This design was run with a modified .lib file in place of the original IHP SG13G2 PDK's. Gate delays, capacitances and power were changed (see the excerpt below), so these are not the results of the original IHP SG13G2. The PDK's .lef, .gds and wire RC files are unchanged.

==> src/rtl/bf16_pkg.sv <==
// Shared constants and types for the bfloat16 tanh LUT loader.
package bf16_pkg;
  localparam int BF16_W         = 16;
  localparam int LUT_AW         = 5;
  localparam int ENTRY_SIZE_DEF = 32;
  localparam int FIFO_DEPTH_DEF = 4;

  typedef enum logic [1:0] {
    ST_IDLE  = 2'd0,
    ST_LOAD  = 2'd1,
    ST_DRAIN = 2'd2,
    ST_READY = 2'd3
  } state_t;

  typedef struct packed {
    logic [LUT_AW-1:0] addr;
    logic [BF16_W-1:0] data;
  } lut_entry_t;
endpackage

==> src/rtl/bf16_lut_fifo.sv <==
// Small synchronous FIFO buffering LUT entries between the load stream and the
// LUT write port. Pointers carry one wrap bit to tell full from empty.
module bf16_lut_fifo #(
  parameter int W     = 21,
  parameter int DEPTH = 4
) (
  input  logic         i_clk,
  input  logic         i_rst,
  input  logic         i_clr,
  input  logic         i_push,
  input  logic [W-1:0] i_data,
  input  logic         i_pop,
  output logic [W-1:0] o_data,
  output logic         o_full,
  output logic         o_empty
);
  localparam int AW = $clog2(DEPTH);

  logic [W-1:0] r_mem [DEPTH];
  logic [AW:0]  r_wp;
  logic [AW:0]  r_rp;
  logic         w_do_pop;
  logic         w_do_push;

  assign o_empty   = (r_wp == r_rp);
  assign o_full    = (r_wp[AW] != r_rp[AW]) && (r_wp[AW-1:0] == r_rp[AW-1:0]);
  assign w_do_pop  = i_pop && !o_empty;
  // A push on a full FIFO is legal only when the same cycle frees a slot.
  assign w_do_push = i_push && (!o_full || w_do_pop);
  assign o_data    = r_mem[r_rp[AW-1:0]];

  always_ff @(posedge i_clk) begin
    if (i_rst || i_clr) begin
      r_wp <= '0;
      r_rp <= '0;
    end else begin
      if (w_do_push) r_wp <= r_wp + 1'b1;
      if (w_do_pop)  r_rp <= r_rp + 1'b1;
    end
  end

  always_ff @(posedge i_clk) begin
    if (w_do_push) r_mem[r_wp[AW-1:0]] <= i_data;
  end
endmodule

==> src/rtl/bfloat16_lut_loader.sv <==
// Streams ENTRY_SIZE LUT entries into bfloat16_tanh, then forwards samples.
// Define BF16_LUT_COVER_EN to flag loads that leave LUT addresses unwritten.
module bfloat16_lut_loader
  import bf16_pkg::*;
#(
  parameter int ENTRY_SIZE = ENTRY_SIZE_DEF,
  parameter int FIFO_DEPTH = FIFO_DEPTH_DEF
) (
  input  logic              clk,
  input  logic              rst_x,
  input  logic              start,
  input  logic              s_valid,
  output logic              s_ready,
  input  logic [LUT_AW-1:0] s_addr,
  input  logic [BF16_W-1:0] s_data,
  input  logic              hold,
  output logic              in_load_enable,
  output logic [LUT_AW-1:0] in_load_addr,
  output logic [BF16_W-1:0] in_load_data,
  input  logic              x_valid,
  output logic              x_ready,
  input  logic [BF16_W-1:0] x_data,
  output logic [BF16_W-1:0] input_x,
  output logic              input_x_valid,
  output logic              load_done,
  output logic              load_err,
  output state_t            dbg_state
);
  // Both streams use valid/ready: a transfer happens on a rising edge where
  // valid and ready are both high; ready never depends on valid.
  localparam int ENT_W = $bits(lut_entry_t);
  localparam int CW    = $clog2(ENTRY_SIZE + 1);
  localparam logic [CW-1:0] LAST = CW'(ENTRY_SIZE - 1);

  state_t           r_state;
  state_t           w_next;
  logic [CW-1:0]    r_count;
  logic             w_accept;
  logic             w_restart;
  logic             w_pop;
  logic             w_full;
  logic             w_empty;
  logic [ENT_W-1:0] w_head;
  lut_entry_t       r_stg;
  logic             r_stg_vld;
  logic             w_drain_done;
  logic             w_err;

  assign w_accept     = s_valid && s_ready;
  assign w_restart    = start && ((r_state == ST_IDLE) || (r_state == ST_READY));
  assign w_pop        = !w_empty && !hold;
  assign w_drain_done = w_empty && (!r_stg_vld || !hold);
  assign dbg_state    = r_state;

  bf16_lut_fifo #(.W(ENT_W), .DEPTH(FIFO_DEPTH)) u_fifo (
    .i_clk   (clk),
    .i_rst   (rst_x),
    .i_clr   (w_restart),
    .i_push  (w_accept),
    .i_data  ({s_addr, s_data}),
    .i_pop   (w_pop),
    .o_data  (w_head),
    .o_full  (w_full),
    .o_empty (w_empty)
  );

  always_ff @(posedge clk) begin
    if (rst_x) r_state <= ST_IDLE;
    else       r_state <= w_next;
  end

  always_comb begin
    w_next = r_state;
    case (r_state)
      ST_IDLE:  if (start) w_next = ST_LOAD;
      ST_LOAD:  if (w_accept && (r_count == LAST)) w_next = ST_DRAIN;
      ST_DRAIN: if (w_drain_done) w_next = w_err ? ST_IDLE : ST_READY;
      ST_READY: if (start) w_next = ST_LOAD;
      default:  w_next = ST_IDLE;
    endcase
  end

  always_comb begin
    s_ready   = (r_state == ST_LOAD) && !w_full;
    x_ready   = (r_state == ST_READY);
    load_done = (r_state == ST_READY);
  end

  always_ff @(posedge clk) begin
    if (rst_x || w_restart) r_count <= '0;
    else if (w_accept)      r_count <= r_count + 1'b1;
  end

  // One register stage after the FIFO read gives the two-edge entry latency.
  always_ff @(posedge clk) begin
    if (rst_x || w_restart) begin
      r_stg_vld <= 1'b0;
      r_stg     <= '0;
    end else if (!hold) begin
      r_stg_vld <= w_pop;
      if (w_pop) r_stg <= lut_entry_t'(w_head);
    end
  end

  always_ff @(posedge clk) begin
    if (rst_x) begin
      in_load_enable <= 1'b0;
      in_load_addr   <= '0;
      in_load_data   <= '0;
    end else begin
      in_load_enable <= r_stg_vld && !hold;
      if (r_stg_vld && !hold) begin
        in_load_addr <= r_stg.addr;
        in_load_data <= r_stg.data;
      end
    end
  end

  always_ff @(posedge clk) begin
    if (rst_x) begin
      input_x       <= '0;
      input_x_valid <= 1'b0;
    end else begin
      input_x_valid <= x_valid && x_ready;
      if (x_valid && x_ready) input_x <= x_data;
    end
  end

`ifdef BF16_LUT_COVER_EN
  logic [ENTRY_SIZE-1:0] r_mask;
  logic [ENTRY_SIZE-1:0] w_mask_next;
  logic                  r_err;

  assign w_mask_next = r_mask | (ENTRY_SIZE'(1) << s_addr);

  always_ff @(posedge clk) begin
    if (rst_x || w_restart) begin
      r_mask <= '0;
      r_err  <= 1'b0;
    end else if (w_accept) begin
      r_mask <= w_mask_next;
      if ((r_count == LAST) && !(&w_mask_next)) r_err <= 1'b1;
    end
  end

  assign w_err = r_err;
`else
  assign w_err = 1'b0;
`endif

  assign load_err = w_err;
endmodule

==> config.mk <==
export PLATFORM = ihp-sg13g2
export DESIGN_NAME = bfloat16_lut_loader
export DESIGN_NICKNAME = d
export VERILOG_FILES = /design/src/rtl/bf16_pkg.sv /design/src/rtl/bf16_lut_fifo.sv /design/src/rtl/bfloat16_lut_loader.sv
export SDC_FILE = /design/constraint.sdc
export NUM_CORES = 1
export LEC_CHECK = 0
export BUFFER_PORTS_ARGS = -buffer_cell sg13g2_buf_2
export CAP_MARGIN = 20
export CORE_MARGIN = 18
export CORE_UTILIZATION = 49
export CTS_CLUSTER_SIZE = 7
export DETAILED_ROUTE_END_ITERATION = 8
export LIB_FILES = /design/modified/sg13g2_stdcell_typ_1p20V_25C.lib
export PLACE_DENSITY = 0.79
export SLEW_MARGIN = 40
export SYNTH_ARGS = -nofsm -noshare
export SYNTH_HDL_FRONTEND = slang
export SYNTH_SLANG_ARGS = --single-unit
==> constraint.sdc <==
create_clock -name clk -period 3.2 [get_ports clk]
set_input_delay 0.16 -clock clk [delete_from_list [all_inputs] [get_ports clk]]
set_output_delay 0.16 -clock clk [all_outputs]
set_load 0.05 [all_outputs]
==> ihp-sg13g2_excerpts/config.mk <==
# Excerpt of ihp-sg13g2/config.mk
# A value set with ?= is a default, which the design's own settings replace.
export DONT_USE_CELLS += \
sg13g2_lgcp_1 \
sg13g2_sighold \
sg13g2_slgcp_1 \
sg13g2_dfrbp_2
export CORE_MARGIN ?= 17.5
export PLACE_DENSITY ?= 0.65
export MIN_ROUTING_LAYER    ?= Metal2
export MAX_ROUTING_LAYER    ?= Metal5
==> ihp-sg13g2_excerpts/tech.lef <==
# Excerpt of ihp-sg13g2/lef/sg13g2_tech.lef
LAYER Metal2
  TYPE ROUTING ;
  DIRECTION VERTICAL ;
  PITCH 0.48 ;
  WIDTH 0.20 ;
END Metal2
LAYER Metal3
  TYPE ROUTING ;
  DIRECTION HORIZONTAL ;
  PITCH 0.42 ;
  WIDTH 0.20 ;
END Metal3
LAYER Metal4
  TYPE ROUTING ;
  DIRECTION VERTICAL ;
  PITCH 0.48 ;
  WIDTH 0.20 ;
END Metal4
LAYER Metal5
  TYPE ROUTING ;
  DIRECTION HORIZONTAL ;
  PITCH 0.42 ;
  WIDTH 0.20 ;
END Metal5
# Excerpt of ihp-sg13g2/lef/sg13g2_stdcell.lef
SITE CoreSite
  CLASS CORE ;
  SIZE 0.48 BY 3.78 ;
END CoreSite
==> ihp-sg13g2_excerpts/setRC.tcl <==
# Excerpt of ihp-sg13g2/setRC.tcl
# Resistance in kohm and capacitance in pF, per um of wire. Final timing uses extracted values instead.
set_layer_rc -layer Metal2 -resistance 2.53519E-03 -capacitance 1.69121E-04
set_layer_rc -layer Metal3 -resistance 1.54329E-03 -capacitance 1.82832E-04
set_layer_rc -layer Metal4 -resistance 6.31424E-04 -capacitance 1.66454E-04
set_layer_rc -layer Metal5 -resistance 6.84051E-04 -capacitance 8.57431E-05
set_wire_rc -signal -resistance 2.07259E-03 -capacitance 1.73072E-04
set_wire_rc -clock -resistance 2.48603E-03 -capacitance 1.44812E-04
==> ihp-sg13g2_excerpts/modified/cells.lib <==
/* modified .lib: these are not the original PDK's values */
/* Excerpt of the modified library that the flow read. Cells: for some kinds of gate, the type with
   the most instances after synthesis of the first run. It also covers part of the worst setup path
   after layout of the first run. Delay tables are given for some arcs of that path, cut to the rows
   and columns near its slews and loads. The other tables are samples, cut to their first index
   points. Everything else is left out. */
/* /design/modified/sg13g2_stdcell_typ_1p20V_25C.lib (modified) */
library (sg13g2_stdcell_typ_1p20V_25C) {
  delay_model : table_lookup;
  capacitive_load_unit (1,pf);
  leakage_power_unit : "1pW";
  time_unit : "1ns";
  voltage_unit : "1V";
  input_threshold_pct_fall : 50;
  input_threshold_pct_rise : 50;
  nom_voltage : 1.2;
  output_threshold_pct_fall : 50;
  output_threshold_pct_rise : 50;
  slew_lower_threshold_pct_fall : 20;
  slew_lower_threshold_pct_rise : 20;
  slew_upper_threshold_pct_fall : 80;
  slew_upper_threshold_pct_rise : 80;
  power_lut_template (POWER_7x7ds1) {
    variable_1 : input_transition_time;
    variable_2 : total_output_net_capacitance;
  }
  lu_table_template (TIMING_DELAY_7x7ds1) {
    variable_1 : input_net_transition;
    variable_2 : total_output_net_capacitance;
  }
  power_lut_template (passive_POWER_7x1ds1) {
    variable_1 : input_transition_time;
  }
  cell (sg13g2_a21oi_1) {
    area : 9.072;
    cell_leakage_power : 120.201;
    pin (Y) {
      direction : "output";
      function : "!((A1*A2)+B1)";
      max_capacitance : 0.3;
      timing () {
        related_pin : "A2";
        timing_sense : negative_unate;
        timing_type : combinational;
        cell_rise (TIMING_DELAY_7x7ds1) {
          index_1 ("0.0186, 0.0966");
          index_2 ("0.001, 0.0234, 0.039");
          values ( \
            "0.0802204, 0.272218, 0.404125", \
            "0.121362, 0.32067, 0.452782" \
          );
        }
      }
    }
    pin (A1) {
      direction : "input";
      capacitance : 0.00358656;
    }
    pin (A2) {
      direction : "input";
      capacitance : 0.00362889;
    }
    pin (B1) {
      direction : "input";
      capacitance : 0.00342517;
    }
  }
  cell (sg13g2_and2_1) {
    area : 9.072;
    cell_leakage_power : 217.424;
    pin (X) {
      direction : "output";
      function : "(A*B)";
      max_capacitance : 0.3;
      timing () {
        related_pin : "A";
        timing_sense : positive_unate;
        timing_type : combinational;
        cell_rise (TIMING_DELAY_7x7ds1) {
          index_1 ("0.0186, 0.0966, 0.174");
          index_2 ("0.001, 0.0234");
          values ( \
            "0.0974573, 0.198571", \
            "0.144776, 0.24732", \
            "0.175828, 0.279587" \
          );
        }
      }
    }
    pin (A) {
      direction : "input";
      capacitance : 0.00289852;
    }
    pin (B) {
      direction : "input";
      capacitance : 0.00289118;
    }
  }
  cell (sg13g2_buf_1) {
    area : 7.2576;
    cell_leakage_power : 159.96;
    pin (X) {
      direction : "output";
      function : "A";
      max_capacitance : 0.3;
      timing () {
        related_pin : "A";
        timing_sense : positive_unate;
        timing_type : combinational;
        cell_rise (TIMING_DELAY_7x7ds1) {
          index_1 ("0.3294, 0.6408");
          index_2 ("0.039, 0.0648, 0.108, 0.18");
          values ( \
            "0.381588, 0.492585, 0.678635, 0.98904", \
            "0.452781, 0.563637, 0.748996, 1.0592" \
          );
        }
      }
    }
    pin (A) {
      direction : "input";
      capacitance : 0.00237656;
    }
  }
  cell (sg13g2_dfrbpq_1) {
    area : 48.9888;
    cell_leakage_power : 643.25;
    pin (Q) {
      direction : "output";
      function : "IQ";
      max_capacitance : 0.3;
      timing () {
        related_pin : "CLK";
        timing_sense : non_unate;
        timing_type : rising_edge;
        cell_rise (TIMING_DELAY_7x7ds1) {
          index_1 ("0.0186, 0.0966, 0.174");
          index_2 ("0.039, 0.0648, 0.108");
          values ( \
            "0.280764, 0.356947, 0.483661", \
            "0.321322, 0.397125, 0.523923", \
            "0.348391, 0.424182, 0.550941" \
          );
        }
      }
    }
    pin (CLK) {
      direction : "input";
      capacitance : 0.00301895;
      internal_power () {
        rise_power (passive_POWER_7x1ds1) {
          index_1 ("0.0186, 0.0966");
          values ( \
            "0.00883744, 0.0085284" \
          );
        }
      }
    }
    pin (D) {
      direction : "input";
      capacitance : 0.00154739;
    }
    pin (RESET_B) {
      direction : "input";
      capacitance : 0.00554446;
    }
    ff (IQ,IQN) {
      clear : "RESET_B'";
      clocked_on : "CLK";
      next_state : "D";
    }
  }
  cell (sg13g2_inv_1) {
    area : 5.4432;
    cell_leakage_power : 71.1936;
    pin (Y) {
      direction : "output";
      function : "!(A)";
      max_capacitance : 0.3;
      timing () {
        related_pin : "A";
        timing_sense : negative_unate;
        timing_type : combinational;
        cell_rise (TIMING_DELAY_7x7ds1) {
          index_1 ("0.0186, 0.0966, 0.174");
          index_2 ("0.001, 0.0234");
          values ( \
            "0.0232381, 0.0959335", \
            "0.0450117, 0.143938", \
            "0.055889, 0.181964" \
          );
        }
      }
    }
    pin (A) {
      direction : "input";
      capacitance : 0.00367034;
    }
  }
  cell (sg13g2_mux2_1) {
    area : 18.144;
    cell_leakage_power : 480.361;
    pin (X) {
      direction : "output";
      function : "(!S*A0)+(S*A1)";
      max_capacitance : 0.3;
      timing () {
        related_pin : "A0";
        timing_sense : positive_unate;
        timing_type : combinational;
        cell_rise (TIMING_DELAY_7x7ds1) {
          index_1 ("0.0186, 0.0966");
          index_2 ("0.001, 0.0234");
          values ( \
            "0.0800954, 0.151691", \
            "0.1161, 0.188033" \
          );
        }
      }
      internal_power () {
        related_pin : "S";
        rise_power (POWER_7x7ds1) {
          index_1 ("0.0186, 0.0966");
          index_2 ("0.001, 0.0234");
          values ( \
            "0.0084414, 0.00879535", \
            "0.00835645, 0.00869246" \
          );
        }
      }
    }
    pin (A0) {
      direction : "input";
      capacitance : 0.00286397;
    }
    pin (A1) {
      direction : "input";
      capacitance : 0.00297115;
    }
    pin (S) {
      direction : "input";
      capacitance : 0.00520182;
    }
  }
  cell (sg13g2_nand2_1) {
    area : 7.2576;
    cell_leakage_power : 143.805;
    pin (Y) {
      direction : "output";
      function : "!(A*B)";
      max_capacitance : 0.3;
      internal_power () {
        related_pin : "B";
        rise_power (POWER_7x7ds1) {
          index_1 ("0.0186, 0.0966");
          index_2 ("0.001, 0.0234, 0.039");
          values ( \
            "0.00153452, 0.00165058, 0.00163117", \
            "0.00141451, 0.0015435, 0.00154758" \
          );
        }
      }
    }
    pin (A) {
      direction : "input";
      capacitance : 0.00294365;
    }
    pin (B) {
      direction : "input";
      capacitance : 0.00303768;
    }
  }
  cell (sg13g2_nand2b_1) {
    area : 9.072;
    pin (Y) {
      direction : "output";
      function : "!(!A_N*B)";
      max_capacitance : 0.3;
      timing () {
        related_pin : "B";
        timing_sense : negative_unate;
        timing_type : combinational;
        cell_fall (TIMING_DELAY_7x7ds1) {
          index_1 ("0.3294, 0.6408, 1.263");
          index_2 ("0.001, 0.0234, 0.039");
          values ( \
            "0.143831, 0.382148, 0.499133", \
            "0.181879, 0.503765, 0.647774", \
            "0.235758, 0.684531, 0.87274" \
          );
        }
      }
    }
    pin (A_N) {
      direction : "input";
      capacitance : 0.00228702;
    }
    pin (B) {
      direction : "input";
      capacitance : 0.00308588;
    }
  }
  cell (sg13g2_nor2_1) {
    area : 7.2576;
    cell_leakage_power : 92.0451;
    pin (Y) {
      direction : "output";
      function : "!(A+B)";
      max_capacitance : 0.3;
      timing () {
        related_pin : "A";
        timing_sense : negative_unate;
        timing_type : combinational;
        cell_rise (TIMING_DELAY_7x7ds1) {
          index_1 ("0.0186, 0.0966");
          index_2 ("0.001, 0.0234, 0.039");
          values ( \
            "0.0469816, 0.193667, 0.29422", \
            "0.0734839, 0.228525, 0.329416" \
          );
        }
      }
    }
    pin (A) {
      direction : "input";
      capacitance : 0.00294946;
    }
    pin (B) {
      direction : "input";
      capacitance : 0.00283149;
    }
  }
  cell (sg13g2_o21ai_1) {
    area : 9.072;
    cell_leakage_power : 140.57;
    pin (Y) {
      direction : "output";
      function : "!((A1+A2)*B1)";
      max_capacitance : 0.3;
      timing () {
        related_pin : "A1";
        timing_sense : negative_unate;
        timing_type : combinational;
        cell_rise (TIMING_DELAY_7x7ds1) {
          index_1 ("0.0186, 0.0966, 0.174");
          index_2 ("0.001, 0.0234, 0.039");
          values ( \
            "0.0634994, 0.212446, 0.314435", \
            "0.0905809, 0.24323, 0.345488", \
            "0.10819, 0.269577, 0.372209" \
          );
        }
      }
    }
    pin (A1) {
      direction : "input";
      capacitance : 0.00421444;
    }
    pin (A2) {
      direction : "input";
      capacitance : 0.00417575;
    }
    pin (B1) {
      direction : "input";
      capacitance : 0.00401204;
    }
  }
  cell (sg13g2_or3_1) {
    area : 12.7008;
    cell_leakage_power : 223.119;
    pin (X) {
      direction : "output";
      function : "(A+B+C)";
      max_capacitance : 0.3;
      timing () {
        related_pin : "C";
        timing_sense : positive_unate;
        timing_type : combinational;
        cell_fall (TIMING_DELAY_7x7ds1) {
          index_1 ("0.174, 0.3294");
          index_2 ("0.001, 0.0234");
          values ( \
            "0.216962, 0.318177", \
            "0.26319, 0.367302" \
          );
        }
      }
    }
    pin (A) {
      direction : "input";
      capacitance : 0.00256829;
    }
    pin (B) {
      direction : "input";
      capacitance : 0.00250235;
    }
    pin (C) {
      direction : "input";
      capacitance : 0.00237905;
    }
  }
  cell (sg13g2_tiehi) {
    area : 7.2576;
    cell_leakage_power : 55.7435;
    pin (L_HI) {
      direction : "output";
      function : "1";
    }
  }
  cell (sg13g2_xor2_1) {
    area : 14.5152;
    cell_leakage_power : 336.367;
    pin (X) {
      direction : "output";
      function : "(A^B)";
      max_capacitance : 0.3;
      timing () {
        related_pin : "A";
        timing_sense : non_unate;
        timing_type : combinational;
        cell_rise (TIMING_DELAY_7x7ds1) {
          index_1 ("0.0186, 0.0966");
          index_2 ("0.001, 0.0234, 0.039");
          values ( \
            "0.0822167, 0.266934, 0.393446", \
            "0.122275, 0.313274, 0.440198" \
          );
        }
      }
    }
    pin (A) {
      direction : "input";
      capacitance : 0.00586018;
    }
    pin (B) {
      direction : "input";
      capacitance : 0.00523832;
    }
  }
}
# results with the modified .lib
**The excerpt's cells in the synthesized netlist of the first run**

Cells by type:

| cell | number | total area (sq um) |
|---|---|---|
| dfrbpq_1 | 159 | 7789.2 |
| mux2_1 | 111 | 2014.0 |
| nand2_1 | 77 | 558.8 |
| and2_1 | 49 | 444.5 |
| a21oi_1 | 45 | 408.2 |
| buf_1 | 16 | 116.1 |
| nor2_1 | 13 | 94.3 |
| o21ai_1 | 5 | 45.4 |
| or3_1 | 4 | 50.8 |
| inv_1 | 4 | 21.8 |
| xor2_1 | 3 | 43.5 |
| nand2b_1 | 2 | 18.1 |
| tiehi | 1 | 7.3 |
| types not in the excerpt (24) | 86 | 1986.8 |
| total | 575 | 13598.9 |

**Slew, load and delay along the final worst setup path of the first run**

With extracted wires. A load is pins plus wire; the timer also models wire resistance, so a delay can differ from the table's value at that load.

- Kind: register to register
- Launch clock arrival: 0.6380 ns

Arc by arc:

| cell | arc | edge in and out | wire delay to the input (ns) | input transition (ns) | fanout | output load (pF) | cell delay (ns) |
|---|---|---|---|---|---|---|---|
| dfrbpq_1 | CLK->Q | rise->rise | 0.0000 | 0.0418 | 8 | 0.0823 | 0.4190 |
| buf_1 | A->X | rise->rise | 0.0010 | 0.3559 | 8 | 0.0791 | 0.5596 |
| buf_1 | A->X | rise->rise | 0.0011 | 0.5044 | 7 | 0.0807 | 0.5994 |
| nand2b_1 | B->Y | rise->fall | 0.0007 | 0.5148 | 3 | 0.0110 | 0.2950 |
| or3_1 | C->X | fall->fall | 0.0000 | 0.2100 | 1 | 0.0041 | 0.2419 |
| a21oi_1 | A2->Y | fall->rise | 0.0000 | 0.0538 | 1 | 0.0027 | 0.1134 |

- Data arrival time: 2.8692 ns
- Required time: 3.6879 ns
- Slack: 0.8187 ns

# results with the modified .lib
==> out/metrics.csv, run 1 <==
metric,value,unit
drtIter0Drc,184,
die_w,203,um
swShare,19.0,%
grt_pass1_vias,5204,
clock_sinks,159,
drt_wl_total,22.1,mm
grt-ovfl-total,0,
synth-main-ff-cell,dfrbpq_1,
antenna_cells,0,
setup_tns,0,ns
yosysWarnings,1,
wire_per_inst,24.3,um
relSlewSlack,79.5,%
cts_root_buf,buf_8,
areaGrowthSynthToFinish,26.0,%
p_sw,849,uW
clock_power_share,41.3,%
insertion_delay,0.64,ns
drc_errors,0,
globalRouteTotalUtil,7.35,%
finalNetCount,952,
crit_path_max_fanout,8,
rsz0062_at_grt,no,
drt-pass1-iter-count,4,
irDropWorstVdd,0.00287,V
vias,4850,
io_pins,88,
core_area,27000,um^2
violations,fanout limit,
ctsResizeCount,0,
ys_ff_latch,159,
hp-class,in2reg,
cp_data_required_time,3.69,ns
drive_gt1_share,16.0,%
placed_cell_area,14900,um^2
drv_fanout,1,
critPathKind,reg2reg,
gp_congestion,0.549,
ys_top_cells_by_count,"dfrbpq_1 (159), mux2_1 (111), nand2_1 (77)",
powerDensity,260,nW/um^2
cts_max_level,5,
numPortBuffers,86,
clock_path_buffers,3,
dp_hpwl,15.9,mm
grt_pass1_wl,34.7,mm
crit_arrival,2.87,ns
setup_viol,0,
ys_seq_area_share,57.3,%
whs,0.0593,ns
internal-power,3.61,mW
yosys-top-cells-area,"dfrbpq_1 (57%), mux2_1 (15%), mux4_1 (5.9%)",
period_needed,2.38,ns
start_util,50.4,%
dr_wl_metal4,157,um
p_seq_share,52.5,%
path_clk_slew,0.04,ns
start_kind,register,
power.leakage,826,nW
dieHeight,203,um
synth_top_area_share,57.3,%
max_freq,0.420,GHz
viasPerCell,5.34,
ant_nets,0,
cp-end-kind,register,
fin_crit_sh,74.4,%
yosysTopAreaCell,dfrbpq_1,
yosysMostFrequentCell,dfrbpq_1,
slew_violations,0,
fin_area,17100,um^2
tritoncts,done,
synth_area,13600,um^2
synthCells,575,
grt_max_degree,17,
yosysUniqueCellTypes,37,
syn_area_per_cell,23.7,um^2
outcome,"finished, violations left",
drv_cap,0,
p_comb_share,6.2,%
num_rows,43,
die-area,41000,um^2
cts_buffers,49,
antenna_found_initial,0,
dr_wl_metal3,10.2,mm
tap-cell-count,0,
worst_pin_slew,0.515,ns
hold_viol,0,
clock_skew,0.00845,ns
power.total,4.46,mW
metal2_length,11.7,mm
worst paths after layout:
kind,slack [ns],depth (start not counted),start,end
hold reg to reg,0.34,1,u_fifo.r_mem[2][20]$_DFFE_PP_,u_fifo.r_mem[2][20]$_DFFE_PP_
setup / recovery,0.82,5,u_fifo.r_rp[0]$_SDFFE_PP0P_,u_fifo.r_rp[1]$_SDFFE_PP0P_
hold / removal,0.06,4,x_valid,input_x_valid$_SDFF_PP0_
setup reg to reg,0.82,5,u_fifo.r_rp[0]$_SDFFE_PP0P_,u_fifo.r_rp[1]$_SDFFE_PP0P_
worst max-delay path: stages, from the launching register on:
cell      delay, ns
dfrbpq_1       0.42
buf_1          0.56
buf_1          0.60
nand2b_1       0.29
or3_1          0.24
a21oi_1        0.11
through the flow:
stage / instances / util (%) / setup WS (ns)
2_1_floorplan: 733 / - / 1.28
3_3_place_gp: 816 / 55.3 / 0.920
3_5_place_dp: 816 / 55.3 / 0.836
4_1_cts: 908 / 63.5 / 0.797
5_1_grt: 908 / 63.5 / 0.665
6_report: 908 / 63.5 / 0.819
power by group through the flow:
stage | Combinational, mW | Clock (mW) | Sequential, mW
floorplan | 0.211 | 0 | 2.35
global placement | 0.242 | 0 | 2.37
detailed placement | 0.248 | 0 | 2.37
CTS | 0.276 | 1.87 | 2.34
global route | 0.306 | 1.94 | 2.35
finish | 0.278 | 1.84 | 2.34
what timing repair did:
action / CTS / global route
endpoints found under the setup margin: 0 / 0
hold buffers: 42 / 0
setup buffers: 0 / 0
hold endpoints to repair: 110 / 0
cell usage in the layout (no fill, tap or decap), drive strengths merged:
master	netlist	layout
a21o	3	3
a21oi	46	46
a221oi	1	1
and2	49	49
and3	1	1
buf	47	180
dfrbpq	159	159
dlygate4sd3	0	42
inv	4	4
mux2	111	111
mux4	21	21
nand2	78	78
nand2b	3	3
nand3	3	3
nand3b	1	1
nand4	4	4
nor2	13	13
nor2b	2	2
nor3	6	6
nor4	2	2
o21ai	5	5
or2	3	3
or3	5	5
or4	1	1
tiehi	1	159
tielo	1	1
xnor2	2	2
xor2	3	3
area by class of cell:
cell class              count  area, um^2
fillers                  1264        9860
flip-flops and latches    159        7790
multi-input cells         363        4860
repair buffers            172        1790
clock buffers              50        1510
tie cells                 160        1160
inverters                   4        21.8
cell families after synthesis:
logic type / count (synthesis) / synth area share (%)
AOI/OAI and AO/OA: 55 / 3.83
and+or+nand+nor: 171 / 10.7
muxes: 132 / 20.7
xor gates and xnor gates: 5 / 0.534
other: 2 / 0.107
buffers and inverters: 51 / 6.84
DFF: 159 / 57.3
sequential cells by signal, summed over array words and instances (netlist names), 2 cells and up:
signal / count
u_fifo.r_mem: 84
r_stg: 21
in_load_data: 16
input_x: 16
r_count: 6
in_load_addr: 5
u_fifo.r_rp: 3
u_fifo.r_wp: 3
dbg_state: 2
routing by layer:
metal | global-route usage, % | share of wire (%) | vias up
Metal1 | - | - | 2641
Metal2 | 18.0 | 53 | 2181
Metal3 | 12.1 | 46 | 28
Metal4 | 0 | 0.71 | 0
Metal5 | 0 | 0 | -
Power figures use the tool's default switching activity.
==> inputs of run 2 (changes only) <==
Settings changed: ABC_AREA from default to 1, PLACE_DENSITY 0.79 to 0.81.
Clock period 3.2 ns to 2.09 ns, I/O delays scaled along.
# results with the modified .lib
==> out/metrics.csv, run 2 <==
metric,value,unit,change
crit_path_max_fanout,8,,unchanged
violations,fanout limit,,
grt-ovfl-total,0,,unchanged
powerDensity,390,nW/um^2,+50%
drv_cap,0,,unchanged
cts_buffers,49,,unchanged
whs,0.0407,ns,-0.0186 ns
yosysTopAreaCell,dfrbpq_1,,
largest_reg_flops,84,,unchanged
finish.utilization,65.2,%,+1.7 points
hp-start,s_valid,,
yosysWarnings,1,,unchanged
wire_per_inst,22.8,um,-6.3%
core_area,28000,um^2,+3.8%
p_seq_share,51.4,%,-1.1 points
crit_arrival,2.44,ns,-0.43 ns
multi_input_area,5100,um^2,+4.8%
r2r_cells,8,,+3
power.leakage,795,nW,-3.8%
drt_wl_total,27.8,mm,+26%
relSlewSlack,81.9,%,+2.4 points
fin_crit_sh,92.6,%,+18 points
swShare,21.7,%,+2.7 points
pre_cts_ws,0.191,ns,-0.645 ns
slew_violations,0,,unchanged
path_clk_slew,0.04,ns,about the same
antenna_cells,0,,unchanged
cts_root_buf,buf_8,,
drive_gt1_share,22.6,%,+6.6 points
yosysUniqueCellTypes,21,,-43%
die-area,42100,um^2,+2.6%
start_util,50.0,%,-0.33 points
synth_area,14000,um^2,+3.1%
drv_fanout,1,,unchanged
cp_data_required_time,2.60,ns,-1.09 ns
numPlacedInstances,1118,,+37%
io_pins,88,,unchanged
ys_top_cells_by_count,"dfrbpq_1 (159), nor2_1 (143), nor3_1 (93)",,
cts_max_level,5,,unchanged
cp-end-kind,register,,
drtIter0Drc,336,,+83%
setup_tns,0,ns,unchanged
worst_slack,0.154,ns,-0.665 ns
start_kind,register,,
internal-power,5.58,mW,+55%
vias,6373,,+31%
synth-main-ff-cell,dfrbpq_1,,
insertion_delay,0.64,ns,about the same
num_rows,44,,+2.3%
clock_sinks,159,,unchanged
finalNetCount,1261,,+32%
dieHeight,205,um,+1.3%
numPortBuffers,86,,unchanged
worst_pin_slew,0.455,ns,-0.0599 ns
reg2reg_to,input_x[2]$_SDFFE_PP0P_,,
final_cell_mix,"dfrbpq_1 (159), tiehi (159), nor2_1 (142)",,
power.total,7.13,mW,+60%
ant_nets,0,,unchanged
synth_top_area_share,55.5,%,-1.7 points
viasPerCell,5.24,,-2.0%
clock_power_share,39.8,%,-1.5 points
grt_max_degree,17,,unchanged
irDropWorstVdd,0.00389,V,+35%
p_comb_share,8.8,%,+2.6 points
hold_viol,0,,unchanged
crit_path_start,dbg_state[0]$_SDFFE_PP0P_,,
yosysMostFrequentCell,dfrbpq_1,,
gp_congestion,0.504,,-8.2%
areaGrowthSynthToFinish,30.2,%,
metal2_length,14.7,mm,+25%
placed_cell_area,15900,um^2,+6.7%
synthCells,844,,+47%
fill_cells,1354,,+7.1%
tritoncts,done,,
die_w,205,um,+1.3%
dr_wl_metal4,1.34,mm,+750%
antenna_found_initial,0,,unchanged
dr_wl_metal3,11.7,mm,+15%
min_to,u_fifo.r_mem[2][6]$_DFFE_PP_,,
seq_area,7790,um^2,unchanged
tap-cell-count,0,,unchanged
r2r-start,dbg_state[0]$_SDFFE_PP0P_,,
fin_cells,1217,,+34%
setup_viol,0,,unchanged
hp-class,in2reg,,
outcome,"finished, violations left",,
grt_pass1_vias,6635,,+27%
fin_area,18300,um^2,+6.6%
holdPathStages,7,,+3
rsz0062_at_grt,no,,
max_freq,0.516,GHz,+23%
critPathKind,reg2reg,,
ys_ff_latch,159,,unchanged
grt_pass1_wl,43.6,mm,+26%
yosys-top-cells-area,"dfrbpq_1 (56%), nor2_1 (7.4%), nor2_2 (6.4%)",,
drt-pass1-iter-count,5,,+1
dp_hpwl,19.7,mm,+24%
ys_seq_area_share,55.5,%,-1.7 points
globalRouteTotalUtil,9.03,%,+1.7 points
syn_area_per_cell,16.6,um^2,-30%
clock_skew,0.0177,ns,+0.00926 ns
p_sw,1.55,mW,+82%
drc_errors,0,,unchanged
period_needed,1.94,ns,-0.445 ns
reg2reg_slack,0.15,ns,-0.66 ns
clock_path_buffers,3,,unchanged
-- run 2: cell types whose count changed after synthesis, moves of 9 or more --
cell	delta
nor2_1	+130
mux2_1	-111
nor3_1	+89
nor2_2	+83
o21ai_1	+81
inv_1	+56
and2_1	-49
nand2_1	-35
nor2b_1	+26
nor3_2	+22
mux4_1	-21
buf_1	+18
buf_16	-9
-- run 2: final cells by class --
| class | instances | area share, % |
|---|---|---|
| Clock buffer | 50 | 8.29 |
| Inverter | 65 | 2.09 |
| Multi-Input combinational cell | 558 | 27.9 |
| Sequential cell | 159 | 42.6 |
| Tie cell | 160 | 6.36 |
| Timing Repair Buffer | 225 | 12.7 |
-- run 2: worst max-delay path by stage --
stage / to / slack [ns] / cells after the start
2_1_floorplan: input_x[10]$_SDFFE_PP0P_ / 0.14 / 8
3_3_place_gp: u_fifo.r_mem[3][7]$_DFFE_PP_ / 0.30 / 7
3_5_place_dp: u_fifo.r_mem[3][19]$_DFFE_PP_ / 0.19 / 7
4_1_cts: input_x[2]$_SDFFE_PP0P_ / 0.06 / 8
5_1_grt: u_fifo.r_mem[3][9]$_DFFE_PP_ / 0.009 / 11
6_report: input_x[2]$_SDFFE_PP0P_ / 0.15 / 8
-- run 2: per-layer routing --
layer,global-route usage [%],share of wire (%),vias to the layer above
Metal1,-,-,3426
Metal5,0,0.097,-
Metal3,13.7,42,181
Metal4,0.731,4.8,4
Metal2,22.9,53,2762
-- run 2: power groups by stage --
stage	Combinational (mW)	Sequential, mW	Clock [mW]
after CTS	0.621	3.67	2.85
after global placement	0.564	3.70	0
after floorplan	0.409	3.70	0
after detailed placement	0.578	3.70	0
after global routing	0.710	3.68	3.02
final	0.626	3.66	2.84
-- run 2: critical path, cell delays in order (launching register included) --
cell and delay, ns:
dfrbpq_1 0.25, inv_2 0.06, nor2_2 0.11, nand2_2 0.15, buf_1 0.18, buf_2 0.21, nor2_1 0.14, nor3_1 0.09
dlygate4sd3_1 0.63
-- run 2: cells by family after synthesis --
group                  share of synthesized area [%]
AO/OA/AOI/OAI                                   8.60
AND/OR/NAND/NOR                                 27.3
other                                          0.104
flip-flops                                      55.5
buffers and inverters                           8.06
XOR/XNOR                                       0.414
-- run 2: what timing repair did --
item | in CTS | in global routing
hold endpoints to repair | 109 | 0
gates resized for setup | 0 | 7
setup endpoints to repair | 0 | 12
setup buffers | 0 | 1
hold buffers | 48 | 0
